<file path="config.mk">
export PLATFORM = ihp-sg13g2
export DESIGN_NAME = rvc_fetch_align
export DESIGN_NICKNAME = d
export VERILOG_FILES = /design/src/rtl/rvc_fetch_align.sv
export SDC_FILE = /design/constraint.sdc
export NUM_CORES = 1
export LEC_CHECK = 0
export ABC_AREA = 0
export BUFFER_PORTS_ARGS = -buffer_cell sg13g2_buf_4
export CORE_UTILIZATION = 25
export CTS_CLUSTER_DIAMETER = 200
export DETAILED_ROUTE_END_ITERATION = 10
export HOLD_SLACK_MARGIN = 0.12
export PLACE_DENSITY = 0.47
export SKIP_LAST_GASP = 1
export SLEW_MARGIN = 20
export SYNTH_ARGS = -nofsm -noshare
export SYNTH_HDL_FRONTEND = slang
export SYNTH_SLANG_ARGS = --single-unit
</file>
<file path="constraint.sdc">
create_clock -name clk -period 2.3 [get_ports clk]
set_clock_uncertainty 0.1 [all_clocks]
set_input_delay 0.345 -clock clk [delete_from_list [all_inputs] [get_ports clk]]
set_output_delay 0.345 -clock clk [all_outputs]
set_load 0.01 [all_outputs]
</file>
<file path="src/rtl/rvc_fetch_align.sv">
// rtl/rvc_fetch_align.sv - prefetching RV32IC fetch unit with 16/32-bit instruction aligner
// Word reads fill a credit-limited FIFO; the aligner walks it a halfword at a time.
module rvc_fetch_align #(
  parameter int XLEN = 32,
  parameter int DEPTH = 4,
  parameter logic [XLEN-1:0] RESET_PC = '0
) (
  input  logic            clk,
  input  logic            rst,
  output logic            imem_req_valid,
  output logic [XLEN-1:0] imem_req_addr,
  input  logic            imem_req_ready,
  input  logic            imem_rsp_valid,
  input  logic [31:0]     imem_rsp_data,
  input  logic            redirect_valid,
  input  logic [XLEN-1:0] redirect_pc,
  output logic            inst_valid,
  input  logic            inst_ready,
  output logic [31:0]     inst_data,
  output logic [XLEN-1:0] inst_pc,
  output logic            inst_is_c
);

  localparam int AW = $clog2(DEPTH);
  localparam int CW = AW + 1;

  logic [31:0]     fifo [DEPTH];
  logic [AW-1:0]   rd_ptr, wr_ptr;
  logic [CW-1:0]   count, outstanding, drop;
  logic            half;
  logic [XLEN-1:0] fetch_addr, pc;

  logic [31:0] head_word, next_word;
  logic [15:0] head_half;
  logic        is_c, avail, req_fire, fire, pop, push;
  logic [CW:0] in_flight;

  assign head_word = fifo[rd_ptr];
  assign next_word = fifo[rd_ptr + AW'(1)];
  assign head_half = half ? head_word[31:16] : head_word[15:0];
  assign is_c      = (head_half[1:0] != 2'b11);
  // A straddling 32-bit instruction needs its upper half from the next word.
  assign avail     = (count != '0) && (is_c || !half || count >= CW'(2));

  assign inst_valid = rst && avail;
  assign inst_is_c  = inst_valid && is_c;
  assign inst_pc    = pc;

  always_comb begin
    inst_data = '0;
    if (inst_valid) begin
      if (is_c)      inst_data = {16'h0000, head_half};
      else if (half) inst_data = {next_word[15:0], head_word[31:16]};
      else           inst_data = head_word;
    end
  end

  // Responses already in flight reserve FIFO space, so the FIFO can never overflow.
  assign in_flight      = {1'b0, count} + {1'b0, outstanding};
  assign imem_req_valid = rst && !redirect_valid && (in_flight < (CW+1)'(DEPTH));
  assign imem_req_addr  = fetch_addr;

  assign req_fire = imem_req_valid && imem_req_ready;
  assign fire     = inst_valid && inst_ready && !redirect_valid;
  assign pop      = fire && (half || !is_c);
  assign push     = imem_rsp_valid && (drop == '0);

  always_ff @(posedge clk) begin
    if (rst && !redirect_valid && push) fifo[wr_ptr] <= imem_rsp_data;
  end

  always_ff @(posedge clk) begin
    if (!rst) begin
      rd_ptr      <= '0;
      wr_ptr      <= '0;
      count       <= '0;
      outstanding <= '0;
      drop        <= '0;
      fetch_addr  <= RESET_PC & ~XLEN'(3);
      half        <= RESET_PC[1];
      pc          <= RESET_PC & ~XLEN'(1);
    end else if (redirect_valid) begin
      rd_ptr      <= '0;
      wr_ptr      <= '0;
      count       <= '0;
      // Every response still owed by memory belongs to the old stream.
      outstanding <= outstanding - CW'(imem_rsp_valid);
      drop        <= outstanding - CW'(imem_rsp_valid);
      fetch_addr  <= redirect_pc & ~XLEN'(3);
      half        <= redirect_pc[1];
      pc          <= redirect_pc & ~XLEN'(1);
    end else begin
      if (req_fire) fetch_addr <= fetch_addr + XLEN'(4);
      outstanding <= outstanding + CW'(req_fire) - CW'(imem_rsp_valid);
      if (imem_rsp_valid && drop != '0) drop <= drop - CW'(1);
      if (push) wr_ptr <= wr_ptr + AW'(1);
      if (pop)  rd_ptr <= rd_ptr + AW'(1);
      count <= count + CW'(push) - CW'(pop);
      if (fire) begin
        pc <= pc + (is_c ? XLEN'(2) : XLEN'(4));
        if (is_c) half <= ~half;
      end
    end
  end

endmodule

</file>
### After elaboration in Yosys (flattened, before gate mapping)

Memory sizes are Yosys's and may differ from the RTL's. A register that Yosys moved wholly into a read port is not among the register bits.
Cells that the tools add are included.

| storage, ports and cells | value |
|---|---|
| bits in writable memories | 128 |
| register bits | 78 |
| memories | 1 |

Memory list:

| memory | depth | width | rd ports | clocked after Yosys merged registers in | write ports | line | source |
|---|---|---|---|---|---|---|---|
| fifo | 4 | 32 | 2 | 1 | 1 | 27 | `logic [31:0] fifo [DEPTH];` |

| cells by class | value |
|---|---|
| equal/unequal tests | 1 |
| bitwise logic cells | 2 |
| muxes and demuxes | 19 |
| reductions and logical operators | 27 |
| $add $sub $neg | 11 |
| $lt $le $gt $ge | 2 |

Operators with widths:

| kind | count |
|---|---|
| 2-to-1 mux 32 bit | 7 |
| adder 32 x 3 -> 32 bit | 1 |
| adder 32 x 3 -> 32 bit, second input constant | 1 |
| 2-to-1 mux 16 bit | 1 |
| logical AND 1 bit | 12 |
| 2-to-1 mux 3 bit | 4 |
| subtractor 3 x 1 -> 3 bit | 3 |
| nonzero test 2 bit | 4 |
| adder 3 x 1 -> 3 bit | 2 |
| nonzero test 3 bit | 2 |
| 2-to-1 mux 1 bit | 5 |
| adder 2 x 1 -> 2 bit, second input constant | 2 |
| adder 3 x 3 -> 4 bit | 1 |
| < comparator 4 x 3 -> 1 bit, second input constant | 1 |
| 2-to-1 mux 2 bit | 2 |
| greater-or-equal comparator 3 x 2 -> 1 bit, second input constant | 1 |
| zero test 1 bit | 3 |
| zero test 3 bit | 1 |
| logical OR 1 bit | 3 |
| subtractor 3 x 1 -> 3 bit, second input constant | 1 |
| != test 2 bit, second input constant | 1 |
| inverter 1 bit | 2 |
| AND reduction 2 bit | 1 |
| OR reduction 2 bit | 1 |

### Logic depth before layout (Yosys ltp)

Gate-level depths: netlist (run 1).

| logic depth | value |
|---|---|
| word-level depth | 11 |
| depth in mapped cells | 11 |

### Worst setup path after synthesis (run 1)

No wires, ideal clock.

| timing path | value |
|---|---|
| path type | reg2out |
| from | register with a tool-made name |
| to | output port inst_data[21] |
| stages on the path, launching flop included | 11 |
| required time | 1855 ps |
| slack | 595 ps |
| arrival | 1260 ps |
| cell sequence | dfrbpq_1 -> buf_4 -> mux2_1 -> a22oi_1 -> nand2b_1 -> a21oi_1 -> nand2b_1 -> buf_4 -> nand2b_1 -> buf_4 -> a21oi_1 |

RTL lines:

| what | line | source |
|---|---|---|
| end, declared | 19 | `output logic [31:0] inst_data,` |

==> flow_summary.toml, run 1 <==
[run_status]
status = "finished, final reports clean"

[global_routing]
antenna_found_initial = 0
grt_max_degree = 9
grt_pass1_wl_um = 72300
grt_pass1_vias = 9178
grt_overflow = 0
track_usage_pct = 6.23

[clocking]
clock_latency_ns = 0.26
cts_tree = "built"
cts_root_buf = "buf_16"
ctsLongestPathBuffers = 3
hold_buffers = 0
clkSlewWorstSetupHoldPaths_ns = 0.03
htree_num_levels = 2
numCtsBuffers = 31
cts_sinks = 205

[timing]
fin_ws_ns = 0.174
clock.fmax_ghz = 0.470
worst_pin_slew_ns = 0.500
tns_ns = 0
finalSetupViolCount = 0
hold_viol_final = 0
drv_fanout = 0
fin_crit_sh_pct = 92.4
relSlewSlack_pct = 80.1
fin_crit_ns = 2.13
slew_viol_final = 0
rsz0062_at_grt = "no"

[detailed_routing]
wl_um = 49100
wire_per_inst_um = 33.7
vias = 8657
viasPerCell = 5.94
drc = 0
drt_first_iter_violations = 310
dr.pass1.iters = 4
postRouteAntennaNets = 0

[floorplan]
design.core.area_sq_um = 80700
pin_count = 169
tapCellCount = 0
rows = 75
die_y_um = 320
start_util_pct = 25.2
dieArea_sq_um = 102000
die_w_um = 320

[finish]
fillCellCount = 5231
insertedDiodeCount = 0
areaGrowthSynthToFinish_pct = 27.8
drive_gt1_share_pct = 17.3
nets = 1526
final_util_pct = 32.2

[worst_setup_path]
end_kind = "output port"
required_ns = 1.86
worstPathArrival_ns = 1.68
worstSetupPathType = "reg2out"
start_kind = "flop"
crit_fanout = 8

[synthesis]
synth_warnings = 1
synth_area_per_cell_sq_um = 19.8
synth_cell_types = 38
syn_inst = 1025
synth_ff_type = "dfrbpq_1"
synth_seq_cells = 205
syn_area_sq_um = 20300
ys_seq_area_share_pct = 49.5

[placement]
portBuffers = 164
dp_slack_ns = 0.126
place_congestion = 0.490
hpwlAfterDp_um = 39000

[power]
power-per-cell-area_nw_per_um2 = 390
irDropWorstVdd_uv = 4650
p_leak_nw = 3570
power_mw = 10.1

[hold_path]
hold_path_class = "in2reg"

[run]
max-cap-violations = 0
-- layer usage --
layer   wire [um]  up-vias  global-route usage (%)
Metal1          -     4533                       -
Metal2      25500     4019                    14.9
Metal3      22800      105                    10.4
Metal4        792        0                  0.0998
Metal5          0        -                       0
-- final cells by class --
cell class,instances,area (sq um),share of cell area (%)
tie cells,208,1510,5.82
clock buffers,34,1520,5.86
inverters,23,127,0.490
repair buffers,277,3310,12.7
multi-input cells,710,9440,36.4
flip-flops and latches,205,10000,38.7
-- cell families (layout without fill, tap and decap cells) --
logic type | count (synthesis) | after routing | share of synthesized area [%]
and+or+nand+nor | 323 | 323 | 14.1
other | 2 | 208 | 0.0715
buffers and inverters | 108 | 334 | 4.33
muxes | 189 | 189 | 21.4
AOI/OAI and AO/OA | 156 | 156 | 7.64
xor gates and xnor gates | 42 | 42 | 3.00
DFF | 205 | 205 | 49.5
-- flip-flops by register name, summed over array words and instances, names as in the netlist, named ones only --
name and cells:
half 1, rd_ptr 2, wr_ptr 2, outstanding 3, fifo 128, drop 3, imem_req_addr 30, inst_pc 31
count 3
-- layout by cell type, fill, tap and decap left out, types with 4 or more instances in the layout --
cell type and instances:
dfrbpq_1 205, tiehi 205, buf_4 167, mux2_1 143, nand2_1 114, buf_1 88
a21oi_1 63, nor2_1 51, mux4_1 46, o21ai_1 45, buf_16 33, xnor2_1 30
nand3_1 28, and2_1 25, nand4_1 23, inv_1 22, buf_2 19, nor3_1 18
a22oi_1 15, a21oi_2 14, xor2_1 12, nand2b_1 10, a221oi_1 10, a21o_1 9
nor4_1 8, nor2b_1 8, and3_1 7, or2_1 4, nor4_2 4, or4_1 4
and4_1 4, nor3_2 4, buf_8 4
-- per-stage QoR --
step	hold WS (ns)	instance area [sq um]	cells
3_5_place_dp	0.209	24300	1416
6_report	0.162	25900	1457
3_3_place_gp	0.208	24300	1416
5_1_grt	0.126	25900	1457
4_1_cts	0.122	25800	1453
2_1_floorplan	0.199	21800	1231
-- report_power, final --
part | switching, mW | internal [mW]
Sequential | 0.220 | 5.42
Clock | 1.13 | 2.12
Combinational | 0.549 | 0.673
-- worst max-delay path: stages, from the launching register on --
cell and delay [ns]:
dfrbpq_1 0.20, mux2_1 0.18, a22oi_1 0.12, nand2b_2 0.14, a21oi_1 0.07, nand2b_2 0.15
buf_2 0.16, buf_2 0.13, a21oi_1 0.13, buf_4 0.14
-- path summary, 6_finish.rpt --
kind,start,endpoint,slack [ns],depth (start not counted)
setup / recovery,flop,inst_data[14],0.17,9
hold / removal,redirect_pc[5],inst_pc[5]$_SDFFE_PN0P_,0.16,3
setup reg to reg,flop,count[1]$_SDFF_PP0_,0.34,7
hold reg to reg,fifo[1][27]$_DFFE_PP_,fifo[1][27]$_DFFE_PP_,0.21,1
-- synthesized netlist by cell type, types with 12 or more instances --
| master | count | area share [%] |
|---|---|---|
| and2_1 | 25 | 1.1 |
| buf_1 | 57 | 2.0 |
| nand2b_1 | 13 | 0.58 |
| o21ai_1 | 45 | 2.0 |
| xnor2_1 | 30 | 2.1 |
| buf_2 | 16 | 0.72 |
| nand3_1 | 28 | 1.3 |
| mux2_1 | 143 | 13 |
| xor2_1 | 12 | 0.86 |
| nor2_1 | 51 | 1.8 |
| nor3_1 | 18 | 0.80 |
| a21oi_1 | 73 | 3.3 |
| mux4_1 | 46 | 8.6 |
| inv_1 | 22 | 0.59 |
| a22oi_1 | 15 | 0.80 |
| nand2_1 | 115 | 4.1 |
| dfrbpq_1 | 205 | 49 |
| nand4_1 | 23 | 1.2 |
-- repair_timing --
| item | 4_1_cts | 5_1_grt |
|---|---|---|
| resized for setup | 5 | 20 |
| hold endpoints to repair | 0 | 0 |
| setup buffers | 3 | 4 |
| setup endpoints to repair | 28 | 27 |
| cloned | 0 | 0 |
| pin swaps | 0 | 1 |
Power figures use the tool's default switching activity.
==> run 2: changes to the inputs <==
--- a/config.mk
+++ b/config.mk
@@ -8,6 +8,7 @@
 export ABC_AREA = 0
 export BUFFER_PORTS_ARGS = -buffer_cell sg13g2_buf_4
 export CORE_UTILIZATION = 25
+export CTS_BUF_LIST = sg13g2_buf_8
 export CTS_CLUSTER_DIAMETER = 200
 export DETAILED_ROUTE_END_ITERATION = 10
 export HOLD_SLACK_MARGIN = 0.12
==> constraint.sdc (replaced) <==
create_clock -name clk -period 2.3 [get_ports clk]
set_clock_uncertainty 0.1 [all_clocks]
set_input_delay 0.23 -clock clk [delete_from_list [all_inputs] [get_ports clk]]
set_output_delay 0.23 -clock clk [all_outputs]
set_load 0.01 [all_outputs]
==> flow_summary.toml, run 2 (synthesized netlist as in run 1, its figures left out) <==
[clocking]
cts_root_buf = "buf_8"
ctsLongestPathBuffers = 3
clkSlewWorstSetupHoldPaths_ns = 0.04
clock_latency_ns = 0.30
htree_num_levels = 2
cts_sinks = 205
numCtsBuffers = 31
cts_tree = "built"

[finish]
layout_commonest_cell = "tiehi"
top_register = "fifo"
drive_gt1_share_pct = 15.7
areaGrowthSynthToFinish_pct = 28.6
nets = 1581
final_cell_mix = "tiehi (205), dfrbpq_1 (204), buf_4 (171), mux2_1 (143), nand2_1 (114)"
fillCellCount = 5231
insertedDiodeCount = 0
largest_reg_flops = 128

[floorplan]
design.core.area_sq_um = 80700
tapCellCount = 0
start_util_pct = 25.2
die_w_um = 320
dieArea_sq_um = 102000
pin_count = 169
rows = 75
die_y_um = 320

[detailed_routing]
dr.pass1.iters = 5
drc = 0
wl_um = 49700
vias = 8933
viasPerCell = 5.91
wire_per_inst_um = 32.9
drt_first_iter_violations = 449
postRouteAntennaNets = 0

[power]
power-per-cell-area_nw_per_um2 = 343
p_leak_nw = 3560
power_frac_clock_pct = 22.9
irDropWorstVdd_uv = 18300
seq_power_share_pct = 62.8
p_sw_share_pct = 19.4
p_sw_mw = 1.74
internal_power_mw = 7.22
power_mw = 8.97
p_comb_share_pct = 14.3

[global_routing]
track_usage_pct = 6.33
grt_pass1_vias = 9405
antenna_found_initial = 0
grt_max_degree = 9
grt_overflow = 0
grt_pass1_wl_um = 73500

[worst_setup_path]
end_kind = "flop"
start_kind = "input port"
worstPathArrival_ns = 2.15
worstSetupPathType = "in2reg"
required_ns = 2.37
crit_fanout = 7

[timing]
clock.fmax_ghz = 0.481
fin_crit_sh_pct = 90.4
slew_viol_final = 0
tns_ns = 0
timing.hold.ws_ns = 0.166
rsz0062_at_grt = "no"
finalSetupViolCount = 0
fin_ws_ns = 0.221
drv_fanout = 0
relSlewSlack_pct = 80.2
fin_crit_ns = 2.08
hold_viol_final = 0
worst_pin_slew_ns = 0.496

[placement]
portBuffers = 164
place_congestion = 0.494
dp_slack_ns = 0.222
hpwlAfterDp_um = 39100

[run_status]
status = "finished, final reports clean"

[run]
max-cap-violations = 0

[hold_path]
hold_path_class = "in2reg"
run 2: cell types whose count changed in the layout (fill, tap and decap cells not counted), sizes merged:
| cell | previous run | this run |
|---|---|---|
| buf | 311 | 302 |
| dlygate4sd3 | 0 | 64 |
run 2: path summary, 6_finish.rpt:
path,slack [ns],end,startpoint,depth (start not counted)
worst max-delay path,0.22,imem_req_addr[22]$_SDFFE_PN0P_,redirect_valid,9
worst min-delay path,0.17,imem_req_addr[12]$_SDFFE_PN0P_,rst,4
worst max register to register,0.27,inst_pc[31]$_SDFFE_PN0P_,inst_pc[5]$_SDFFE_PN0P_,7
worst min register to register,0.22,fifo[3][27]$_DFFE_PP_,fifo[3][27]$_DFFE_PP_,1
run 2: critical path: stages:
cell           delay [ns]
dlygate4sd3_1        0.37
buf_4                0.11
nor2b_2              0.13
nand3_1              0.17
nor2_1               0.34
nand4_1              0.35
nor3_1               0.17
mux2_1               0.20
a21oi_2              0.07
run 2: metal layers:
metal   wire [um]  part of all wire, %  track usage, %
Metal2      26200                   53            15.4
Metal3      22800                   46            10.3
Metal4        794                  1.6          0.0374
Metal5          0                    0               0
run 2: power groups by stage:
stage | logic, mW | registers [mW] | clock network [mW]
final | 1.28 | 5.63 | 2.05
after global routing | 1.40 | 5.67 | 2.26
after CTS | 1.29 | 5.63 | 2.11
after detailed placement | 1.21 | 5.68 | 0
after global placement | 1.20 | 5.68 | 0
after floorplan | 0.808 | 5.60 | 0
run 2: timing repair:
item | in CTS | in global routing
pin swaps | 0 | 1
resized for setup | 4 | 7
setup endpoints to repair | 27 | 25
endpoints found under the hold margin | 190 | 0
setup buffers | 1 | 3
hold buffers | 64 | 0
run 2: area by class of cell:
| cell class | instances | area (sq um) | area share, % |
|---|---|---|---|
| tie | 208 | 1510 | 5.78 |
| sequential | 205 | 10000 | 38.5 |
| clock buffer | 34 | 802 | 3.07 |
| multi-input combinational | 710 | 9380 | 35.9 |
| inverter | 23 | 127 | 0.486 |
| timing repair buffer | 332 | 4260 | 16.3 |
run 2: through the flow:
| step | cell area, sq um | instances | util (%) |
|---|---|---|---|
| 4_1_cts | 26100 | 1509 | 32.3 |
| 2_1_floorplan | 21800 | 1231 | - |
| 6_report | 26100 | 1512 | 32.4 |
| 3_5_place_dp | 24200 | 1410 | 30.0 |
| 3_3_place_gp | 24200 | 1410 | 30.0 |
| 5_1_grt | 26100 | 1512 | 32.4 |
==> run 3: changes to the inputs <==
--- a/config.mk
+++ b/config.mk
@@ -7,12 +7,13 @@
 export LEC_CHECK = 0
 export ABC_AREA = 0
 export BUFFER_PORTS_ARGS = -buffer_cell sg13g2_buf_4
-export CORE_UTILIZATION = 25
+export CORE_MARGIN = 24
+export CORE_UTILIZATION = 40
 export CTS_BUF_LIST = sg13g2_buf_8
 export CTS_CLUSTER_DIAMETER = 200
 export DETAILED_ROUTE_END_ITERATION = 10
 export HOLD_SLACK_MARGIN = 0.12
-export PLACE_DENSITY = 0.47
+export PLACE_DENSITY = 0.66
 export SKIP_LAST_GASP = 1
 export SLEW_MARGIN = 20
 export SYNTH_ARGS = -nofsm -noshare
==> flow_summary.toml, run 3 (synthesized netlist as in run 1, its figures left out) <==
[detailed_routing]
postRouteAntennaNets = 0
drc = 0
viasPerCell = 5.96
vias = 8966
wire_per_inst_um = 30.6
dr.pass1.iters = 5
wl_um = 46100
drt_first_iter_violations = 487

[floorplan]
start_util_pct = 41.1
die_y_um = 273
die_w_um = 273
tapCellCount = 0
design.core.area_sq_um = 49400
rows = 58
pin_count = 169
dieArea_sq_um = 74700

[power]
power-per-cell-area_nw_per_um2 = 342
p_sw_mw = 1.68
power_mw = 8.90
p_comb_share_pct = 14.3
seq_power_share_pct = 63.3
p_sw_share_pct = 18.9
irDropWorstVdd_uv = 4020
power_frac_clock_pct = 22.5
internal_power_mw = 7.22
p_leak_nw = 1630

[clocking]
htree_num_levels = 2
clkSlewWorstSetupHoldPaths_ns = 0.04
cts_root_buf = "buf_8"
cts_sinks = 205
ctsLongestPathBuffers = 3
cts_tree = "built"
numCtsBuffers = 31
clock_latency_ns = 0.27

[worst_setup_path]
crit_fanout = 8
end_kind = "output port"
worstPathArrival_ns = 1.79
start_kind = "flop"
worstSetupPathType = "reg2out"
required_ns = 1.97

[finish]
final_cell_mix = "dfrbpq_1 (205), tiehi (205), buf_4 (165), mux2_1 (143), nand2_1 (115)"
areaGrowthSynthToFinish_pct = 28.3
largest_reg_flops = 128
drive_gt1_share_pct = 14.9
top_register = "fifo"
final_cell_area_sq_um = 26000
seqCellArea_sq_um = 10000
multi_input_area_sq_um = 9380
insertedDiodeCount = 0
fillCellCount = 2649
nets = 1574

[global_routing]
grt_pass1_vias = 9262
grt_max_degree = 9
grt_pass1_wl_um = 68500
track_usage_pct = 7.96
antenna_found_initial = 0
grt_overflow = 0

[timing]
hold_viol_final = 0
clock.fmax_ghz = 0.471
fin_ws_ns = 0.176
slew_viol_final = 0
fin_crit_sh_pct = 92.4
finalSetupViolCount = 0
worst_pin_slew_ns = 0.644
rsz0062_at_grt = "no"
tns_ns = 0
relSlewSlack_pct = 74.3
drv_fanout = 0
fin_crit_ns = 2.12

[placement]
place_congestion = 0.503
portBuffers = 164
dp_slack_ns = 0.300
postPlaceCellArea_sq_um = 24200
hpwlAfterDp_um = 36400

[run_status]
status = "finished, final reports clean"

[hold_path]
hold_path_class = "in2reg"

[run]
max-cap-violations = 0
## run 3: cell count changes in the layout (fill, tap and decap cells not counted), sizes merged
cell / previous run / this run
buf: 302 / 297
dlygate4sd3: 64 / 62
## run 3: path summary, 6_finish.rpt
path                                              start                              to  slack, ns  cells past startpoint
worst min register to register    fifo[1][21]$_DFFE_PP_           fifo[1][21]$_DFFE_PP_       0.22                      1
worst min-delay path                    redirect_pc[21]  imem_req_addr[21]$_SDFFE_PN0P_       0.14                      3
worst max-delay path                               flop                   inst_data[28]       0.18                      9
worst max register to register  inst_pc[5]$_SDFFE_PN0P_        inst_pc[31]$_SDFFE_PN0P_       0.34                      7
## run 3: repair_timing
action                                 CTS  global route
cloned                                   0             0
endpoints found under the hold margin  183             0
setup endpoints to repair                9            23
gates resized for setup                  1             4
setup buffers                            2             0
hold buffers                            62             0
## run 3: final cells by class
cell class,instances,area share (%)
Sequential cell,205,38.6
Multi-Input combinational cell,710,36.0
Timing Repair Buffer,325,16.0
Tie cell,208,5.80
Clock buffer,34,3.08
Inverter,23,0.488
## run 3: critical path: stages, from the launching register on
cell and delay [ns]:
dfrbpq_1 0.24, mux2_1 0.22, a22oi_1 0.15, nand2b_1 0.14, a21oi_1 0.08, nand2b_1 0.11, nand2b_1 0.17, buf_1 0.19
a21oi_1 0.11, buf_4 0.12
## run 3: power groups by stage
stage / logic, mW / clock network (mW) / registers, mW
global placement: 1.18 / 0 / 5.67
floorplan: 0.808 / 0 / 5.60
detailed placement: 1.20 / 0 / 5.68
CTS: 1.28 / 2.03 / 5.63
global route: 1.39 / 2.15 / 5.67
finish: 1.27 / 2.00 / 5.63
## run 3: layer usage
layer   up-vias  routed length [um]  track usage [%]
Metal5        -                   5                0
Metal4        4                1510            0.302
Metal3      221               20300             12.7
Metal2     4111               24300             19.6
Metal1     4630                   -                -
## run 3: stage by stage
step                      hold WS [ns]  cells  util (%)
after global routing             0.128   1505      52.8
after global placement           0.208   1407      49.0
after detailed placement         0.210   1407      49.0
after floorplan                  0.199   1231         -
final                            0.136   1505      52.8
after CTS                        0.124   1505      52.7
